Note: the PDK is modified. The flow below ran on ASAP7 with modified .lib files, in which the cells' delays, pin capacitances and power were randomly rescaled. The results are therefore not those of the original ASAP7. The other PDK files (.lef, .gds, wire RC) are unchanged.

File: config.mk
export PLATFORM = asap7
export DESIGN_NAME = fd_stage_buffer
export DESIGN_NICKNAME = d
export VERILOG_FILES = /design/src/rtl/mips_pkg.sv /design/src/rtl/fd_queue_core.sv /design/src/rtl/fd_stage_buffer.sv
export SDC_FILE = /design/constraint.sdc
export NUM_CORES = 1
export LEC_CHECK = 0
export BUFFER_PORTS_ARGS = -buffer_cell BUFx2_ASAP7_75t_R
export CORE_MARGIN = 1
export CORE_UTILIZATION = 30
export CORNER = TC
export CTS_CLUSTER_DIAMETER = 8
export DETAILED_ROUTE_END_ITERATION = 8
export SYNTH_ARGS = -nofsm -noshare
export SYNTH_HDL_FRONTEND = slang
export SYNTH_SLANG_ARGS = --single-unit
export TC_NLDM_LIB_FILES = /design/modified/asap7sc7p5t_AO_RVT_TT_nldm_211120.lib /design/modified/asap7sc7p5t_INVBUF_RVT_TT_nldm_220122.lib /design/modified/asap7sc7p5t_OA_RVT_TT_nldm_211120.lib /design/modified/asap7sc7p5t_SIMPLE_RVT_TT_nldm_211120.lib /design/modified/asap7sc7p5t_SEQ_RVT_TT_nldm_220123.lib
export TNS_END_PERCENT = 1
File: constraint.sdc
# times in ps, capacitances in fF
create_clock -name clk -period 170 [get_ports clk]
set_clock_uncertainty 5 [all_clocks]
set_input_delay 8.5 -clock clk [delete_from_list [all_inputs] [get_ports clk]]
set_output_delay 8.5 -clock clk [all_outputs]
set_load 2 [all_outputs]
File: src/rtl/mips_pkg.sv
// Shared definitions for the MIPS core: CP0 exception codes, the canonical
// NOP, and the width of a fetch entry bundle {instr, pc, exc, bd}.
package mips_pkg;

  localparam int unsigned XLEN       = 32;
  localparam int unsigned EXC_CODE_W = 5;

  localparam logic [EXC_CODE_W-1:0] EXC_NONE = 5'd0;
  localparam logic [EXC_CODE_W-1:0] EXC_ADEL = 5'd4;   // address error on load/fetch

  localparam logic [XLEN-1:0] NOP_WORD = 32'h0000_0000; // sll $0,$0,0

  // Bits needed to carry one fetch entry {instr, pc, exc, bd}.
  function automatic int unsigned fd_entry_w(input int unsigned data_w,
                                             input int unsigned exc_w);
    return 2 * data_w + exc_w + 1;
  endfunction

  localparam int unsigned FD_ENTRY_W = fd_entry_w(XLEN, EXC_CODE_W);

endpackage

File: src/rtl/fd_queue_core.sv
// Generic Depth x Width synchronous queue with push/pop/clear.
// Head is read combinationally from storage; a push into a full queue is
// legal when it coincides with a pop.
// Ports:
//   clk, reset  clock and synchronous active-high reset
//   clr_i       discard all entries (wins over push/pop)
//   push_i      write wdata_i at the tail
//   pop_i       advance the head
//   wdata_i     entry to write
//   rdata_o     head entry (undefined content when empty)
//   count_o     occupancy
module fd_queue_core #(
  parameter int unsigned Width = 70,
  parameter int unsigned Depth = 2
) (
  input  logic                     clk,
  input  logic                     reset,
  input  logic                     clr_i,
  input  logic                     push_i,
  input  logic                     pop_i,
  input  logic [Width-1:0]         wdata_i,
  output logic [Width-1:0]         rdata_o,
  output logic [$clog2(Depth):0]   count_o
);

  localparam int unsigned PtrW = (Depth > 1) ? $clog2(Depth) : 1;
  localparam int unsigned CntW = $clog2(Depth) + 1;
  localparam logic [PtrW-1:0] LastPtr = PtrW'(Depth - 1);

  logic [Width-1:0] mem_q [Depth];
  logic [PtrW-1:0]  wr_ptr_q, wr_ptr_d;
  logic [PtrW-1:0]  rd_ptr_q, rd_ptr_d;
  logic [CntW-1:0]  count_q, count_d;

  function automatic logic [PtrW-1:0] ptr_inc(input logic [PtrW-1:0] p);
    return (p == LastPtr) ? '0 : p + PtrW'(1);
  endfunction

  always_comb begin
    wr_ptr_d = wr_ptr_q;
    rd_ptr_d = rd_ptr_q;
    count_d  = count_q;
    if (clr_i) begin
      wr_ptr_d = '0;
      rd_ptr_d = '0;
      count_d  = '0;
    end else begin
      if (push_i) wr_ptr_d = ptr_inc(wr_ptr_q);
      if (pop_i)  rd_ptr_d = ptr_inc(rd_ptr_q);
      if (push_i && !pop_i)      count_d = count_q + CntW'(1);
      else if (pop_i && !push_i) count_d = count_q - CntW'(1);
    end
  end

  always_ff @(posedge clk) begin
    if (reset) begin
      wr_ptr_q <= '0;
      rd_ptr_q <= '0;
      count_q  <= '0;
    end else begin
      wr_ptr_q <= wr_ptr_d;
      rd_ptr_q <= rd_ptr_d;
      count_q  <= count_d;
    end
  end

  // Storage needs no reset: the owner masks the head while count is zero.
  always_ff @(posedge clk) begin
    if (push_i && !clr_i) mem_q[wr_ptr_q] <= wdata_i;
  end

  assign rdata_o = mem_q[rd_ptr_q];
  assign count_o = count_q;

endmodule

File: src/rtl/fd_stage_buffer.sv
// IF->ID pipeline buffer: a DEPTH-entry instruction queue between fetch and
// decode with valid/ready handshake, D-stage stall, flush, and exception /
// delay-slot sideband. Misaligned fetches become AdEL entries carrying a NOP.
// Ports:
//   clk, reset                       clock, synchronous active-high reset
//   f_valid/f_ready                  fetch handshake
//   f_instr/f_pc/f_exc/f_bd          fetched entry
//   d_stall                          decode holds its head entry
//   flush                            discard all queued entries
//   d_valid/d_instr/d_pc/d_exc/d_bd  head entry (empty values when count==0)
//   count                            occupancy
module fd_stage_buffer
  import mips_pkg::*;
#(
  parameter int unsigned        DATA_W   = 32,
  parameter int unsigned        DEPTH    = 2,
  parameter int unsigned        EXC_W    = 5,
  parameter logic [DATA_W-1:0]  NOP_WORD = mips_pkg::NOP_WORD
) (
  input  logic                    clk,
  input  logic                    reset,
  input  logic                    f_valid,
  output logic                    f_ready,
  input  logic [DATA_W-1:0]       f_instr,
  input  logic [DATA_W-1:0]       f_pc,
  input  logic [EXC_W-1:0]        f_exc,
  input  logic                    f_bd,
  input  logic                    d_stall,
  input  logic                    flush,
  output logic                    d_valid,
  output logic [DATA_W-1:0]       d_instr,
  output logic [DATA_W-1:0]       d_pc,
  output logic [EXC_W-1:0]        d_exc,
  output logic                    d_bd,
  output logic [$clog2(DEPTH):0]  count
);

  localparam int unsigned EntryW = fd_entry_w(DATA_W, EXC_W);
  localparam int unsigned CntW   = $clog2(DEPTH) + 1;

  logic [CntW-1:0]   count_w;
  logic [EntryW-1:0] wdata, rdata;
  logic              push, pop, adel;
  logic [DATA_W-1:0] wr_instr;
  logic [EXC_W-1:0]  wr_exc;

  assign d_valid = (count_w != '0);
  assign pop     = d_valid & ~d_stall;
  // A full queue still accepts when the head leaves this cycle.
  assign f_ready = (count_w < CntW'(DEPTH)) | pop;
  assign push    = f_valid & f_ready;

  // Misaligned fetch with no earlier exception: tag AdEL, squash the word.
  assign adel     = (f_pc[1:0] != 2'b00) && (f_exc == EXC_W'(EXC_NONE));
  assign wr_exc   = adel ? EXC_W'(EXC_ADEL) : f_exc;
  assign wr_instr = adel ? NOP_WORD : f_instr;
  assign wdata    = {wr_instr, f_pc, wr_exc, f_bd};

  fd_queue_core #(
    .Width (EntryW),
    .Depth (DEPTH)
  ) u_queue (
    .clk     (clk),
    .reset   (reset),
    .clr_i   (flush),
    .push_i  (push),
    .pop_i   (pop),
    .wdata_i (wdata),
    .rdata_o (rdata),
    .count_o (count_w)
  );

  always_comb begin
    d_instr = NOP_WORD;
    d_pc    = '0;
    d_exc   = '0;
    d_bd    = 1'b0;
    if (d_valid) begin
      d_instr = rdata[EntryW-1 -: DATA_W];
      d_pc    = rdata[EXC_W+1 +: DATA_W];
      d_exc   = rdata[1 +: EXC_W];
      d_bd    = rdata[0];
    end
  end

  assign count = count_w;

endmodule

File: asap7_excerpts/config.mk
# Some lines of asap7/config.mk
# A value set with ?= is a default, which the design's own settings replace.
export DONT_USE_CELLS          = *x1p*_ASAP7* *xp*_ASAP7*
export DONT_USE_CELLS          += SDF* ICG*
export IO_PLACER_H             ?= M4
export IO_PLACER_V             ?= M5
export PLACE_DENSITY ?= 0.60
export MIN_ROUTING_LAYER       ?= M2
export MIN_CLK_ROUTING_LAYER   ?= M4
export MAX_ROUTING_LAYER       ?= M7
File: asap7_excerpts/tech.lef
# Some lines of asap7/lef/asap7_tech_1x_201209.lef
LAYER M2
  TYPE ROUTING ;
  DIRECTION HORIZONTAL ;
  WIDTH 0.018 ;
  PITCH 0.045 0.036 ;
END M2
LAYER M3
  TYPE ROUTING ;
  DIRECTION VERTICAL ;
  PITCH 0.036 ;
  WIDTH 0.018 ;
END M3
LAYER M4
  TYPE ROUTING ;
  DIRECTION HORIZONTAL ;
  PITCH 0.048 ;
  WIDTH 0.024 ;
END M4
LAYER M5
  TYPE ROUTING ;
  DIRECTION VERTICAL ;
  PITCH 0.048 ;
  WIDTH 0.024 ;
END M5
LAYER M6
  TYPE ROUTING ;
  DIRECTION HORIZONTAL ;
  PITCH 0.064 ;
  WIDTH 0.032 ;
END M6
LAYER M7
  TYPE ROUTING ;
  DIRECTION VERTICAL ;
  PITCH 0.064 ;
  WIDTH 0.032 ;
  TYPE ROUTING ;
  DIRECTION VERTICAL ;
END M7
# Some lines of asap7/lef/asap7sc7p5t_28_R_1x_220121a.lef
SITE asap7sc7p5t
  CLASS CORE ;
  SIZE 0.054 BY 0.270 ;
END asap7sc7p5t
File: asap7_excerpts/setRC.tcl
# Some lines of asap7/setRC.tcl
# kohm/um and fF/um, for estimates until the routed wires are extracted.
set_layer_rc -layer M2 -resistance 4.62311E-02 -capacitance 1.84542E-01
set_layer_rc -layer M3 -resistance 3.63251E-02 -capacitance 1.53955E-01
set_layer_rc -layer M4 -resistance 2.03083E-02 -capacitance 1.89434E-01
set_layer_rc -layer M5 -resistance 1.93005E-02 -capacitance 1.71593E-01
set_layer_rc -layer M6 -resistance 1.18619E-02 -capacitance 1.76146E-01
set_layer_rc -layer M7 -resistance 1.25311E-02 -capacitance 1.47030E-01
set_wire_rc -signal -resistance 3.23151E-02 -capacitance 1.73323E-01
set_wire_rc -clock -resistance 5.13971E-02 -capacitance 1.44549E-01
File: asap7_excerpts/modified/cells.lib
/* Modified .lib (not the original ASAP7 values) */
/* Excerpt of the modified library that the flow read. It holds, for a selection of cell families,
   the type with the most instances after synthesis of the first run. Some cells of the worst setup
   path after layout of the first run are included. Delay tables are given for some arcs of that
   path, cut to the rows and columns near its slews and loads. Where several tables fit an arc's
   edges, the slowest sets its delay; tables that set no delay on this path are left out. Further
   tables are examples, with their first few index points only. Units and nominal conditions, the
   same in each file, are given once. Everything else is left out. */
/* /design/modified/asap7sc7p5t_AO_RVT_TT_nldm_211120.lib (modified) */
library (asap7sc7p5t_AO_RVT_TT_nldm_211120) {
  delay_model : table_lookup;
  capacitive_load_unit (1,ff);
  leakage_power_unit : "1pW";
  time_unit : "1ps";
  voltage_unit : "1V";
  nom_voltage : 0.7;
  lu_table_template (delay_template_7x7_x1) {
    variable_1 : input_net_transition;
    variable_2 : total_output_net_capacitance;
  }
  cell (AO21x1_ASAP7_75t_R) {
    area : 0.08748;
    leakage_power () {
      value : 67.9465;
    }
    pin (Y) {
      direction : output;
      function : "(A1 * A2) + (B)";
      timing () {
        related_pin : "A1";
        timing_sense : positive_unate;
        timing_type : combinational;
        cell_rise (delay_template_7x7_x1) {
          index_1 ("5, 10, 20");
          index_2 ("0.72, 1.44, 2.88");
          values ( \
            "18.1748, 21.742, 28.2241", \
            "19.3824, 22.9479, 29.4241", \
            "21.6008, 25.17, 31.6593" \
          );
        }
      }
    }
    pin (A1) {
      direction : input;
      capacitance : 0.600507;
    }
    pin (A2) {
      direction : input;
      capacitance : 0.615622;
    }
    pin (B) {
      direction : input;
      capacitance : 0.616396;
    }
  }
}
/* /design/modified/asap7sc7p5t_INVBUF_RVT_TT_nldm_220122.lib (modified) */
library (asap7sc7p5t_INVBUF_RVT_TT_nldm_211120) {
  lu_table_template (delay_template_7x7_x1) {
    variable_1 : input_net_transition;
    variable_2 : total_output_net_capacitance;
  }
  power_lut_template (power_template_7x7_x1) {
    variable_1 : input_transition_time;
    variable_2 : total_output_net_capacitance;
  }
  cell (BUFx12f_ASAP7_75t_R) {
    area : 0.26244;
    pin (Y) {
      direction : output;
      function : "A";
      timing () {
        related_pin : "A";
        timing_sense : positive_unate;
        timing_type : combinational;
        cell_fall (delay_template_7x7_x1) {
          index_1 ("10, 20, 40");
          index_2 ("5.76, 11.52, 23.04");
          values ( \
            "12.8662, 14.5467, 17.3562", \
            "15.352, 17.0263, 19.8163", \
            "19.588, 21.3177, 24.1848" \
          );
        }
      }
    }
    pin (A) {
      direction : input;
      capacitance : 1.80402;
    }
  }
  cell (BUFx2_ASAP7_75t_R) {
    area : 0.0729;
    leakage_power () {
      value : 107.777;
    }
    pin (Y) {
      direction : output;
      function : "A";
      internal_power () {
        related_pin : "A";
        rise_power (power_template_7x7_x1) {
          index_1 ("5, 10");
          index_2 ("1.44, 2.88, 5.76");
          values ( \
            "0.163365, 0.171178, 0.178232", \
            "0.159939, 0.167103, 0.175092" \
          );
        }
      }
    }
    pin (A) {
      direction : input;
      capacitance : 0.411395;
    }
  }
  cell (BUFx3_ASAP7_75t_R) {
    area : 0.08748;
    pin (Y) {
      direction : output;
      function : "A";
      timing () {
        related_pin : "A";
        timing_sense : positive_unate;
        timing_type : combinational;
        cell_rise (delay_template_7x7_x1) {
          index_1 ("10, 20, 40");
          index_2 ("1.44, 2.88, 5.76");
          values ( \
            "12.1467, 13.8472, 16.8425", \
            "14.4835, 16.1671, 19.1423", \
            "18.1952, 19.929, 22.9539" \
          );
        }
        cell_fall (delay_template_7x7_x1) {
          index_1 ("10, 20, 40");
          index_2 ("1.44, 2.88, 5.76");
          values ( \
            "13.0164, 14.6021, 17.2698", \
            "15.636, 17.2078, 19.8607", \
            "20.0423, 21.6959, 24.4367" \
          );
        }
      }
    }
    pin (A) {
      direction : input;
      capacitance : 0.484784;
    }
  }
  cell (INVx1_ASAP7_75t_R) {
    area : 0.04374;
    leakage_power () {
      value : 48.0893;
    }
    pin (Y) {
      direction : output;
      function : "!A";
      timing () {
        related_pin : "A";
        timing_sense : negative_unate;
        timing_type : combinational;
        cell_rise (delay_template_7x7_x1) {
          index_1 ("5, 10, 20");
          index_2 ("0.72, 1.44");
          values ( \
            "4.69686, 6.69205", \
            "5.91556, 7.89881", \
            "7.88338, 10.3826" \
          );
        }
      }
    }
    pin (A) {
      direction : input;
      capacitance : 0.669522;
    }
  }
}
/* /design/modified/asap7sc7p5t_OA_RVT_TT_nldm_211120.lib (modified) */
library (asap7sc7p5t_OA_RVT_TT_nldm_211120) {
  lu_table_template (delay_template_7x7_x1) {
    variable_1 : input_net_transition;
    variable_2 : total_output_net_capacitance;
  }
  power_lut_template (power_template_7x7_x1) {
    variable_1 : input_transition_time;
    variable_2 : total_output_net_capacitance;
  }
  cell (OA211x2_ASAP7_75t_R) {
    area : 0.11664;
    leakage_power () {
      value : 82.3919;
    }
    pin (Y) {
      direction : output;
      function : "(A1 * B * C) + (A2 * B * C)";
      timing () {
        related_pin : "C";
        timing_sense : positive_unate;
        timing_type : combinational;
        when : "(A1 * A2 * B)";
        cell_fall (delay_template_7x7_x1) {
          index_1 ("40, 80, 160");
          index_2 ("1.44, 2.88");
          values ( \
            "55.2491, 59.7647", \
            "71.1413, 75.7304", \
            "96.0139, 101.116" \
          );
        }
      }
      internal_power () {
        related_pin : "C";
        when : "(!A1 * A2 * B)";
        rise_power (power_template_7x7_x1) {
          index_1 ("5, 10, 20");
          index_2 ("1.44, 2.88, 5.76");
          values ( \
            "0.116769, 0.120604, 0.125505", \
            "0.115546, 0.119468, 0.124705", \
            "0.114675, 0.118296, 0.123218" \
          );
        }
      }
    }
    pin (A1) {
      direction : input;
      capacitance : 0.463687;
    }
    pin (A2) {
      direction : input;
      capacitance : 0.491063;
    }
    pin (B) {
      direction : input;
      capacitance : 0.374121;
    }
    pin (C) {
      direction : input;
      capacitance : 0.384231;
    }
  }
}
/* /design/modified/asap7sc7p5t_SIMPLE_RVT_TT_nldm_211120.lib (modified) */
library (asap7sc7p5t_SIMPLE_RVT_TT_nldm_211120) {
  lu_table_template (delay_template_7x7_x1) {
    variable_1 : input_net_transition;
    variable_2 : total_output_net_capacitance;
  }
  cell (AND2x2_ASAP7_75t_R) {
    area : 0.08748;
    leakage_power () {
      value : 76.3909;
    }
    pin (Y) {
      direction : output;
      function : "(A * B)";
      timing () {
        related_pin : "A";
        timing_sense : positive_unate;
        timing_type : combinational;
        cell_rise (delay_template_7x7_x1) {
          index_1 ("5, 10, 20");
          index_2 ("1.44, 2.88");
          values ( \
            "18.4443, 21.8454", \
            "19.594, 22.9849", \
            "21.7853, 25.1703" \
          );
        }
      }
    }
    pin (A) {
      direction : input;
      capacitance : 0.536492;
    }
    pin (B) {
      direction : input;
      capacitance : 0.584217;
    }
  }
  cell (NAND2x1_ASAP7_75t_R) {
    area : 0.08748;
    leakage_power () {
      value : 80.2872;
    }
    pin (Y) {
      direction : output;
      function : "(!A) + (!B)";
    }
    pin (A) {
      direction : input;
      capacitance : 0.881263;
    }
    pin (B) {
      direction : input;
      capacitance : 0.881395;
    }
  }
  cell (NAND2x2_ASAP7_75t_R) {
    area : 0.1458;
    pin (Y) {
      direction : output;
      function : "(!A) + (!B)";
      timing () {
        related_pin : "A";
        timing_sense : negative_unate;
        timing_type : combinational;
        cell_fall (delay_template_7x7_x1) {
          index_1 ("5, 10, 20");
          index_2 ("2.88, 5.76, 11.52");
          values ( \
            "8.4105, 12.0771, 19.3652", \
            "9.58927, 13.27, 20.5642", \
            "11.4702, 15.4241, 22.7363" \
          );
        }
      }
    }
    pin (A) {
      direction : input;
      capacitance : 1.71062;
    }
    pin (B) {
      direction : input;
      capacitance : 1.81517;
    }
  }
  cell (NOR2x1_ASAP7_75t_R) {
    area : 0.08748;
    leakage_power () {
      value : 89.4485;
    }
    pin (Y) {
      direction : output;
      function : "(!A * !B)";
      timing () {
        related_pin : "A";
        timing_sense : negative_unate;
        timing_type : combinational;
        cell_rise (delay_template_7x7_x1) {
          index_1 ("5, 10");
          index_2 ("0.72, 1.44, 2.88");
          values ( \
            "9.02126, 11.7484, 17.1208", \
            "10.4828, 13.2314, 18.6318" \
          );
        }
      }
    }
    pin (A) {
      direction : input;
      capacitance : 1.08147;
    }
    pin (B) {
      direction : input;
      capacitance : 1.09855;
    }
  }
  cell (OR3x1_ASAP7_75t_R) {
    area : 0.08748;
    leakage_power () {
      value : 101.75;
    }
    pin (Y) {
      direction : output;
      function : "(A) + (B) + (C)";
      timing () {
        related_pin : "A";
        timing_sense : positive_unate;
        timing_type : combinational;
        cell_rise (delay_template_7x7_x1) {
          index_1 ("5, 10, 20");
          index_2 ("0.72, 1.44");
          values ( \
            "8.51501, 10.4736", \
            "9.58746, 11.5423", \
            "11.4275, 13.3871" \
          );
        }
      }
    }
    pin (A) {
      direction : input;
      capacitance : 0.550103;
    }
    pin (B) {
      direction : input;
      capacitance : 0.514348;
    }
    pin (C) {
      direction : input;
      capacitance : 0.514614;
    }
  }
  cell (XNOR2x2_ASAP7_75t_R) {
    area : 0.16038;
    leakage_power () {
      value : 250.729;
    }
    pin (Y) {
      direction : output;
      function : "(A * B) + (!A * !B)";
      timing () {
        related_pin : "A";
        timing_sense : positive_unate;
        timing_type : combinational;
        when : "B";
        cell_rise (delay_template_7x7_x1) {
          index_1 ("5, 10");
          index_2 ("1.44, 2.88");
          values ( \
            "15.194, 17.7582", \
            "15.9951, 18.559" \
          );
        }
      }
    }
    pin (A) {
      direction : input;
      capacitance : 0.768397;
    }
    pin (B) {
      direction : input;
      capacitance : 0.742875;
    }
  }
}
/* /design/modified/asap7sc7p5t_SEQ_RVT_TT_nldm_220123.lib (modified) */
library (asap7sc7p5t_SEQ_RVT_TT_nldm_220123) {
  lu_table_template (delay_template_7x7) {
    variable_1 : input_net_transition;
    variable_2 : total_output_net_capacitance;
  }
  power_lut_template (passive_power_template_7x1) {
    variable_1 : input_transition_time;
  }
  cell (DFFHQNx1_ASAP7_75t_R) {
    area : 0.2916;
    leakage_power () {
      value : 144.734;
    }
    pin (QN) {
      direction : output;
      function : "IQN";
      timing () {
        related_pin : "CLK";
        timing_sense : non_unate;
        timing_type : rising_edge;
        cell_rise (delay_template_7x7) {
          index_1 ("10, 20");
          index_2 ("0.72, 1.44");
          values ( \
            "43.2641, 47.6058", \
            "46.1639, 50.507" \
          );
        }
      }
    }
    pin (CLK) {
      direction : input;
      capacitance : 0.50322;
      internal_power () {
        when : "(!D * !QN)";
        fall_power (passive_power_template_7x1) {
          index_1 ("5, 10");
          values ( \
            "0.401686, 0.399284" \
          );
        }
      }
    }
    pin (D) {
      direction : input;
      capacitance : 0.592351;
    }
    ff (IQN,IQNN) {
      clocked_on : "CLK";
      next_state : "!D";
    }
  }
}
The following results are with the modified .lib, not the original.
-- The excerpt's cells in the synthesized netlist of the first run
- instances and area (cell ; count ; area (µm²)):
    DFFHQNx1 ; 145 ; 42.282
    BUFx2 ; 115 ; 8.384
    INVx1 ; 109 ; 4.768
    NAND2x1 ; 73 ; 6.386
    OA211x2 ; 72 ; 8.398
    AND2x2 ; 66 ; 5.774
    AO21x1 ; 42 ; 3.674
    BUFx3 ; 4 ; 0.350
    NAND2x2 ; 2 ; 0.292
    NOR2x1 ; 2 ; 0.175
    OR3x1 ; 2 ; 0.175
    BUFx12f ; 1 ; 0.262
    XNOR2x2 ; 1 ; 0.160
    other types (13) ; 214 ; 24.349
    all cells ; 848 ; 105.428

-- Slew, load and delay along the final worst setup path of the first run
Extracted parasitics: loads include the wires, and delays are computed at the effective capacitance, not at the whole load.
- path kind: register -> output
- clock arrival at the launching flip-flop: 52.9 ps
- arcs (cell ; pins ; edges ; input wire delay (ps) ; slew at the input (ps) ; output load (fF) ; arc delay (ps)):
    DFFHQNx1 ; CLK->QN ; rise->rise ; 0.0 ; 10.7 ; 1.03 ; 45.3
    BUFx3 ; A->Y ; rise->rise ; 0.0 ; 18.3 ; 2.44 ; 15.2
    NAND2x2 ; A->Y ; rise->fall ; 0.3 ; 8.5 ; 3.67 ; 10.1
    BUFx12f ; A->Y ; fall->fall ; 0.2 ; 17.6 ; 18.92 ; 14.5
    OA211x2 ; C->Y ; fall->fall ; 15.1 ; 48.4 ; 1.63 ; 59.1
    BUFx3 ; A->Y ; fall->fall ; 0.4 ; 18.3 ; 2.15 ; 15.9
- arrival: 229.2 ps
- data required time: 156.5 ps
- slack: -72.7 ps

The following results are with the modified .lib, not the original.
==> flow_summary_export.csv, run 1 <==
group,metric,value,unit
status,status,"finished, violations left",
status,violations,"setup timing",
global_route,grt_pass1_vias,7555,
sta,timing_max_transition_violations_final,0,
synth,synth_cell_types,26,
placed_design,dp_slack,-24.1,ps
routing,wl_per_cell,2.00,microns
sta,fin_setup_tns,-6299,ps
worst_setup_path,path_class,"reg2out",
sta,finalSetupViolCount,209,
floorplanning,die_w,20.7,microns
clock_network,cts_buffers,17,
finish,seqCellArea,42.3,sq um
floorplanning,die_area,430,sq um
finish,final_cell_mix,"BUFx2, DFFHQNx1, INVx1",
routing,vias,8168,
synth,synth_warnings,1,
sta,hold_viol_final,0,
global_route,grt_use_total,7.06,%
global_route,grt_pass1_wl,3.88,mm
synth,synthAdderAreaFrac,0,%
finish,num-fill-cells,1651,
power_and_ir_drop,ir_drop,5.89,mV
synth,avgSynthCellArea,0.124,sq um
synth,synth_nets,923,
routing,drcViolationCount,0,
global_route,grt_overflow,0,
synth,synth_comb_area_leader,"compound AO/OA/AOI/OAI gates",
global_route,grt_max_degree,42,
run,maxCapViolations,0,
power_and_ir_drop,p_leak,94.9,nW
synth,synthSimpleGateAreaFrac,15.8,%
sta,hold_ws,3.92,ps
worst_setup_path,cp_cell_sequence,"BUFx3 -> NAND2x2 -> BUFx12f -> OA211x2 -> BUFx3",
synth,synth_xor_area_share,0.152,%
sta,setup_slack,-72.7,ps
worst_setup_path,crit_top_cell,"BUFx3",
synth,synth-compound-area-share,27.4,%
placed_design,dp_hpwl,1.65,mm
synth,synth-seq-area-share,40.1,%
placed_design,io_buffers,148,
finish,antenna_cells,0,
worst_setup_path,regToRegSetupSlack,-22,ps
routing,ant_nets,0,
synth,netlist_area,105,sq um
finish,final_common_cell,"BUFx2",
routing,avgViaCountPerCell,6.54,
routing,drt_pass1_iterations,4,
worst_setup_path,crit_fanout,32,
clock_network,htree_levels,4,
clock_network,cts_buffer_depth,2,
power_and_ir_drop,power_density,18400,mW/mm^2
worst_setup_path,worst_setup_path_end_kind,"output pin",
sta,rsz0062_at_grt,"true",
worst_setup_path,crit_family,"compound AO/OA/AOI/OAI gates",
worst_setup_path,cp_slowest_cell,"OA211x2",
worst_setup_path,cp.arrival,229,ps
finish,final_cell_area,136,sq um
synth,synth-seq-cells,145,
worst_setup_path,startpoint_type,"flip-flop",
finish,drive_above_1_share,57.7,%
sta,slew_headroom,84.4,%
placed_design,place_area,116,sq um
sta,fin_crit_sh,143,%
worst_setup_path,worstPathRequired,157,ps
synth,synth_cells,848,
routing,drtIter0Drc,205,
worst_setup_path,cpPeakStageDelay,59,ps
finish,syn_to_final_growth,28.6,%
clock_network,clk_latency,53,ps
clock_network,numClockSinks,145,
routing,wirelength,2.50,mm
finish,multi_input_area,45.8,sq um
worst_hold_path,hold_class,"in2reg",
floorplanning,rows,69,
floorplanning,io_pins,149,
sta,period_needed,243,ps
worst_setup_path,cp_num_buf_inv,3,
floorplanning,initial_core_util,30.3,%
clock_network,root_buffer,"BUFx4",
floorplanning,coreArea,348,sq um
clock_network,cts_tree,"done",
finish,nets,1174,
sta,fmax,4120,MHz
sta,worst_pin_slew,50.0,ps
floorplanning,dieHeight,20.7,microns
clock_network,clk_pin_slew,11,ps
placed_design,gp_congestion,0.529,
==> repair_timing <==
action                                 in CTS  in global routing
hold buffers                              152                  4
cloned                                      1                  2
resized for setup                          53                 36
setup buffers                               1                  1
setup endpoints to repair                 212                212
endpoints found under the hold margin     144                  4
pin swaps                                  79                 27
==> cells in the mapped netlist <==
library cell,number,area (sq um)
AO32x2,41,5.38
BUFx4f,7,0.816
DFFHQNx1,145,42.3
AND3x1,40,3.50
AND2x2,66,5.77
BUFx3,4,0.350
BUFx2,115,8.38
INVx1,109,4.77
AO32x1,23,2.68
AO21x2,36,3.67
AND2x4,1,0.146
XNOR2x2,1,0.160
BUFx12f,1,0.262
AOI21x1,38,4.43
AO21x1,42,3.67
OR3x1,2,0.175
NAND2x2,2,0.292
AOI22x1,1,0.146
INVx4,1,0.0875
OR4x1,1,0.102
NOR2x1,2,0.175
NAND2x1,73,6.39
OA211x2,72,8.40
OA21x2,5,0.510
BUFx6f,19,2.77
AND4x1,1,0.102
==> state kept, by name, indices dropped and copies added, names as in the netlist, named ones only <==
signal            cells
u_queue.count_o       2
u_queue.mem_q       140
u_queue.rd_ptr_q      1
u_queue.wr_ptr_q      1
==> final timing paths <==
kind | start | cells past startpoint | endpoint
worst max register to register | u_queue.count_o[1]$_SDFFE_PP0P_ | 5 | u_queue.mem_q[0][63]$_DFFE_PP_
worst max-delay path | u_queue.count_o[1]$_SDFFE_PP0P_ | 5 | d_pc[26]
worst min-delay path | f_instr[15] | 4 | u_queue.mem_q[0][53]$_DFFE_PP_
worst min register to register | u_queue.mem_q[1][3]$_DFFE_PP_ | 1 | u_queue.mem_q[1][3]$_DFFE_PP_
==> power breakdown <==
| group | internal (mW) | switching, mW |
|---|---|---|
| Combinational | 0.288 | 0.283 |
| Clock | 0.447 | 0.435 |
| Sequential | 0.940 | 0.0983 |
| Total | 1.68 | 0.817 |
==> cell type report <==
| class | instances | area share [%] |
|---|---|---|
| sequential | 145 | 31.2 |
| clock inverter | 12 | 0.914 |
| clock buffer | 19 | 2.72 |
| tap | 138 | 2.97 |
| timing repair buffer | 378 | 24.7 |
| multi-input combinational | 447 | 33.8 |
| inverter | 110 | 3.63 |
==> per-stage QoR <==
step	instances	utilization (%)	total power, mW
finish	1249	39.0	2.49
global route	1249	39.0	2.58
CTS	1242	38.5	2.50
detailed placement	1057	33.4	1.56
global placement	1057	33.4	1.55
floorplan	848	-	1.46
==> metal layers <==
layer  routed length (microns)  part of all wire, %  up-vias  GRT usage [%]
M1                           -                    -     3305              -
M5                          67                  2.7        0           1.97
M3                        1210                   48      426           13.8
M2                        1030                   41     4359           16.6
M4                         196                  7.8       78           1.99
M7                           0                    0        -              0
M6                           0                    0        0              0
==> worst min-delay path, cell delays in order <==
cell and delay [ps]:
BUFx2 10, BUFx2 12, AND2x2 16, AO32x1 26
==> cell families (layout without fill, tap and decap cells) <==
kind of cell / after synthesis / count (layout)
buffers and inverters: 256 / 519
AND/OR/NAND/NOR: 188 / 188
AO/OA/AOI/OAI: 258 / 258
flip-flops: 145 / 145
XOR/XNOR: 1 / 1
(Power assumes the default switching activity.)
==> inputs of run 2 (changes only) <==
==> constraint.sdc (replaced) <==
# times in ps, capacitances in fF
create_clock -name clk -period 250 [get_ports clk]
set_clock_uncertainty 5 [all_clocks]
set_input_delay 12.5 -clock clk [delete_from_list [all_inputs] [get_ports clk]]
set_output_delay 12.5 -clock clk [all_outputs]
set_load 2 [all_outputs]
The following results are with the modified .lib, not the original.
==> run 2 against run 1 <==
Against the previous run: the run still ends with setup timing unresolved; via count down 4.0%; critical path depth down 2; total power down 32%; clock power down 30%; final cell count down 5.2%; largest cell class unchanged.
==> flow_summary_export.csv, run 2 (same netlist as run 1, synthesis figures left out) <==
group,metric,value,unit
finish,nets,1108,
finish,seqCellArea,42.3,sq um
power_and_ir_drop,p_comb_share,21.6,%
status,status,"finished, violations left",
placed_design,gp_congestion,0.519,
power_and_ir_drop,seq_power_share,42.0,%
finish,num-fill-cells,1691,
sta,fin_crit_sh,103,%
worst_hold_path,hold_class,"in2reg",
clock_network,clk_latency,54,ps
global_route,grt_overflow,0,
finish,multi_input_area,45.8,sq um
routing,drtIter0Drc,179,
finish,syn_to_final_growth,19.8,%
sta,rsz0062_at_grt,"true",
finish,final_cell_mix,"BUFx2, DFFHQNx1, INVx1",
clock_network,clk_pin_slew,13,ps
finish,drive_above_1_share,54.8,%
sta,worst_pin_slew,82.8,ps
sta,fmax,3890,MHz
routing,drt_pass1_iterations,4,
floorplanning,initial_core_util,30.3,%
power_and_ir_drop,clock_power_share,36.5,%
power_and_ir_drop,switching_share,32.5,%
status,violations,"setup timing",
worst_setup_path,worstPathRequired,233,ps
sta,slew_headroom,74.1,%
placed_design,dp_hpwl,1.48,mm
sta,finalSetupViolCount,10,
global_route,grt_use_total,6.66,%
clock_network,cts_tree,"done",
power_and_ir_drop,p_leak,78.1,nW
clock_network,cts_buffers,17,
floorplanning,die_w,20.7,microns
sta,hold_viol_final,0,
routing,vias,7839,
clock_network,numClockSinks,145,
floorplanning,die_area,430,sq um
routing,ant_nets,0,
clock_network,cts_buffer_depth,2,
floorplanning,coreArea,348,sq um
clock_network,root_buffer,"BUFx4",
worst_setup_path,cp.arrival,240,ps
routing,drcViolationCount,0,
routing,avgViaCountPerCell,6.62,
finish,largest_register_ffs,140,
finish,largest-register,"u_queue.mem_q",
global_route,grt_pass1_vias,7293,
floorplanning,dieHeight,20.7,microns
floorplanning,rows,69,
run,maxCapViolations,0,
power_and_ir_drop,switchingPower,0.546,mW
routing,wirelength,2.33,mm
sta,fin_setup_tns,-49.0,ps
finish,antenna_cells,0,
clock_network,htree_levels,4,
finish,final_common_cell,"BUFx2",
power_and_ir_drop,ir_drop,4.30,mV
sta,hold_ws,3.43,ps
worst_setup_path,crit_fanout,51,
power_and_ir_drop,power.internal,1.14,mW
floorplanning,io_pins,149,
sta,period_needed,257,ps
global_route,grt_max_degree,52,
sta,setup_slack,-7.10,ps
sta,timing_max_transition_violations_final,0,
placed_design,io_buffers,148,
power_and_ir_drop,power_density,13300,mW/mm^2
global_route,grt_pass1_wl,3.69,mm
worst_setup_path,worst_setup_path_end_kind,"output pin",
placed_design,dp_slack,26.2,ps
power_and_ir_drop,power,1.68,mW
worst_setup_path,path_class,"reg2out",
worst_setup_path,startpoint_type,"flip-flop",
routing,wl_per_cell,1.97,microns
[run 2: changes by cell type in the layout (fill, tap and decap cells not counted)]
cell          delta
BUFx4            -1
BUFx2           +43
NAND2x2          -1
BUFx5            +2
NAND2x1          +1
BUFx12f         -11
BUFx10           +4
INVx1            +2
BUFx6f          -22
CKINVDCx5p33     -1
BUFx3           -79
INVx2            -3
INVx6            +1
[run 2: final timing paths]
path / start / endpoint / slack, ps / cells after the start
setup / recovery: flip-flop / d_pc[21] / -7 / 3
hold / removal: f_instr[30] / u_queue.mem_q[1][68]$_DFFE_PP_ / 3 / 3
setup reg to reg: u_queue.count_o[1]$_SDFFE_PP0P_ / u_queue.mem_q[0][31]$_DFFE_PP_ / 18 / 4
hold reg to reg: u_queue.mem_q[1][3]$_DFFE_PP_ / u_queue.mem_q[1][3]$_DFFE_PP_ / 46 / 1
[run 2: stage by stage]
stage | util, % | area [sq um] | instances
after global routing | 36.3 | 126 | 1184
after detailed placement | 31.8 | 111 | 1013
after floorplan | - | 105 | 848
after CTS | 35.8 | 125 | 1165
final | 36.3 | 126 | 1184
after global placement | 31.8 | 111 | 1013
[run 2: layer usage]
metal  wire length [microns]  part of all wire (%)  vias to the layer above  GRT usage, %
M5                        56                   2.4                        0          1.62
M7                         0                     0                        -             0
M6                         0                     0                        0             0
M4                       227                   9.7                       71          2.63
M1                         -                     -                     3174             -
M3                      1100                    47                      404          12.9
M2                       947                    41                     4190          15.4
[run 2: repair_timing]
item	4_1_cts	5_1_grt
setup buffers	1	1
endpoints found under the setup margin	54	60
hold endpoints to repair	139	19
pin swaps	1	27
gates resized for setup	2	10
hold buffers	119	18
[run 2: power by group through the flow]
stage | combinational, mW | clock [mW] | sequential [mW]
floorplan | 0.279 | 0 | 0.712
detailed placement | 0.325 | 0 | 0.718
finish | 0.363 | 0.614 | 0.706
CTS | 0.359 | 0.624 | 0.706
global route | 0.389 | 0.644 | 0.713
global placement | 0.321 | 0 | 0.717
[run 2: critical path: stages (launching register included)]
cell,delay (ps)
DFFHQNx3,69
BUFx10,26
OA211x2,54
BUFx2,17
[run 2: area by class of cell]
| type | count | share of cell area (%) |
|---|---|---|
| inverter | 110 | 3.86 |
| clock buffer | 21 | 3.10 |
| clock inverter | 11 | 0.796 |
| timing repair buffer | 312 | 19.3 |
| sequential | 145 | 33.5 |
| multi-input combinational | 447 | 36.2 |
| tap | 138 | 3.19 |
==> inputs of run 3 (changes only) <==
--- a/config.mk
+++ b/config.mk
@@ -5,12 +5,13 @@
 export SDC_FILE = /design/constraint.sdc
 export NUM_CORES = 1
 export LEC_CHECK = 0
-export BUFFER_PORTS_ARGS = -buffer_cell BUFx2_ASAP7_75t_R
+export BUFFER_PORTS_ARGS = -buffer_cell BUFx4_ASAP7_75t_R
 export CORE_MARGIN = 1
 export CORE_UTILIZATION = 30
 export CORNER = TC
 export CTS_CLUSTER_DIAMETER = 8
 export DETAILED_ROUTE_END_ITERATION = 8
+export GPL_TIMING_DRIVEN = 0
 export SYNTH_ARGS = -nofsm -noshare
 export SYNTH_HDL_FRONTEND = slang
 export SYNTH_SLANG_ARGS = --single-unit
The following results are with the modified .lib, not the original.
==> run 3 against run 2 <==
Against the previous run: the run now ends clean; non-clock buffer count is 106 higher; design area up 12%; die area unchanged; final cell count is 9.0% higher; sequential power about the same; setup slack gained 9.8 ps; routed wire length increased by 17%; maximum frequency increased by 4.0%; register-to-register slack improved by 19 ps; clock-buffer cell count is 2 lower; critical path depth increased by 3; global-route usage up 0.88 points; largest cell class unchanged.
==> flow_summary_export.csv, run 3 (same netlist as run 1, synthesis figures left out) <==
group,metric,value,unit
status,status,"completed",
placed_design,gp_congestion,0.536,
routing,wl_per_cell,2.11,microns
floorplanning,rows,69,
power_and_ir_drop,seq_power_share,40.7,%
clock_network,clk_pin_slew,14,ps
worst_setup_path,worstPathRequired,233,ps
clock_network,numClockSinks,145,
worst_setup_path,cp_cell_sequence,"BUFx3 -> BUFx4 -> BUFx4f -> OA211x2 -> BUFx3 -> BUFx4",
placed_design,place_area,124,sq um
finish,final_cell_mix,"BUFx2, BUFx4, DFFHQNx1",
finish,fin_cells,1291,
placed_design,io_buffers,147,
worst_setup_path,startpoint_type,"flip-flop",
finish,final_common_cell,"BUFx2",
routing,ant_nets,0,
power_and_ir_drop,ir_drop,3.80,mV
worst_setup_path,worst_setup_path_end_kind,"output pin",
sta,rsz0062_at_grt,"true",
placed_design,dp_slack,28.3,ps
run,maxCapViolations,0,
floorplanning,coreArea,348,sq um
worst_setup_path,r2r_cells,6,
placed_design,dp.cells,1133,
finish,final_cell_area,141,sq um
global_route,grt_pass1_vias,7727,
finish,largest-register,"u_queue.mem_q",
finish,fin_util,40.5,%
worst_setup_path,cp_slowest_cell,"DFFHQNx1",
global_route,grt_overflow,0,
power_and_ir_drop,clock_power_share,35.9,%
floorplanning,die_w,20.7,microns
routing,wirelength,2.72,mm
clock_network,cts_buffers,17,
power_and_ir_drop,switching_share,33.4,%
clock_network,cts_buffer_depth,2,
worst_setup_path,path_class,"reg2out",
worst_setup_path,cp.arrival,230,ps
clock_network,htree_levels,4,
power_and_ir_drop,power.internal,1.15,mW
clock_network,clk_latency,54,ps
clock_network,root_buffer,"BUFx4",
sta,worst_pin_slew,53.3,ps
sta,setup_slack,2.69,ps
placed_design,dp_hpwl,1.85,mm
finish,syn_to_final_growth,33.8,%
finish,antenna_cells,0,
routing,drcViolationCount,0,
global_route,grt_use_total,7.54,%
worst_setup_path,crit_end,"d_instr[24]",
clock_network,cts_tree,"done",
power_and_ir_drop,switchingPower,0.577,mW
finish,largest_register_ffs,140,
floorplanning,die_area,430,sq um
power_and_ir_drop,p_leak,102,nW
worst_setup_path,regToRegSetupSlack,36,ps
finish,nets,1215,
power_and_ir_drop,power_density,12300,mW/mm^2
sta,finalSetupViolCount,0,
worst_setup_path,crit_fanout,10,
routing,drt_pass1_iterations,3,
global_route,grt_pass1_wl,4.09,mm
sta,fmax,4040,MHz
sta,fin_crit_sh,98.9,%
sta,slew_headroom,83.4,%
routing,drtIter0Drc,170,
global_route,grt_max_degree,17,
sta,timing_max_transition_violations_final,0,
routing,avgViaCountPerCell,6.46,
worst_setup_path,cpPeakStageDelay,43,ps
sta,hold_ws,1.51,ps
worst_setup_path,r2r_start,"u_queue.count_o[1]$_SDFFE_PP0P_",
worst_setup_path,rr_endpoint,"u_queue.mem_q[1][62]$_DFFE_PP_",
power_and_ir_drop,p_comb_share,23.4,%
floorplanning,initial_core_util,30.3,%
sta,period_needed,247,ps
routing,vias,8340,
worst_hold_path,hold_class,"in2reg",
floorplanning,io_pins,149,
floorplanning,dieHeight,20.7,microns
finish,drive_above_1_share,58.7,%
sta,hold_viol_final,0,
[run 3: cell types whose count changed in the layout (fill, tap and decap cells not counted), sizes merged]
cell	before	now
BUF	333	437
NAND2	75	76
CKINVDC	0	2
[run 3: area by class of cell]
type | count | area [sq um]
plain buffers | 146 | 14.2
fillers | 1798 | 207
clock buffers | 19 | 3.60
flip-flops and latches | 145 | 42.3
repair buffers | 272 | 24.5
inverters | 110 | 4.86
clock inverters | 13 | 1.72
multi-input cells | 448 | 45.9
well taps | 138 | 4.02
[run 3: worst max-delay path, delay by kind of cell, from the launching register on]
family          cells  cell delay (ps)
flops               1               43
buf+inv             5               92
compound gates      1               38
[run 3: worst min path at each step]
stage                     from                              to  cells past startpoint
floorplan             f_pc[22]  u_queue.mem_q[0][28]$_DFFE_PP_                      1
global placement       f_pc[4]  u_queue.mem_q[0][10]$_DFFE_PP_                      2
detailed placement     f_pc[4]  u_queue.mem_q[0][10]$_DFFE_PP_                      2
CTS                 f_instr[5]  u_queue.mem_q[0][43]$_DFFE_PP_                      3
global route           f_pc[9]  u_queue.mem_q[1][15]$_DFFE_PP_                      4
finish                f_pc[22]  u_queue.mem_q[1][28]$_DFFE_PP_                      4
[run 3: power by group through the flow]
stage	clock network [mW]	registers [mW]	logic [mW]
global route	0.650	0.710	0.433
global placement	0	0.716	0.369
detailed placement	0	0.717	0.372
floorplan	0	0.712	0.279
finish	0.621	0.704	0.406
CTS	0.630	0.705	0.401
[run 3: per-layer routing]
metal	GRT usage (%)	routed length, microns
M3	14.6	1270
M6	0	0
M7	0	0
M2	18.0	1160
M5	1.51	54
M4	2.57	235
[run 3: per-stage QoR]
| stage | setup TNS (ps) | power (mW) |
|---|---|---|
| after CTS | -0.118 | 1.74 |
| final | 0 | 1.73 |
| after global routing | -241 | 1.79 |
| after floorplan | 0 | 0.991 |
| after global placement | 0 | 1.09 |
| after detailed placement | 0 | 1.09 |
[run 3: timing repair]
action | CTS | global route
endpoints found under the hold margin | 94 | 19
endpoints found under the setup margin | 70 | 70
hold buffers | 96 | 19
pin swaps | 1 | 6
resized for setup | 21 | 43
setup buffers | 5 | 1
cloned | 1 | 4
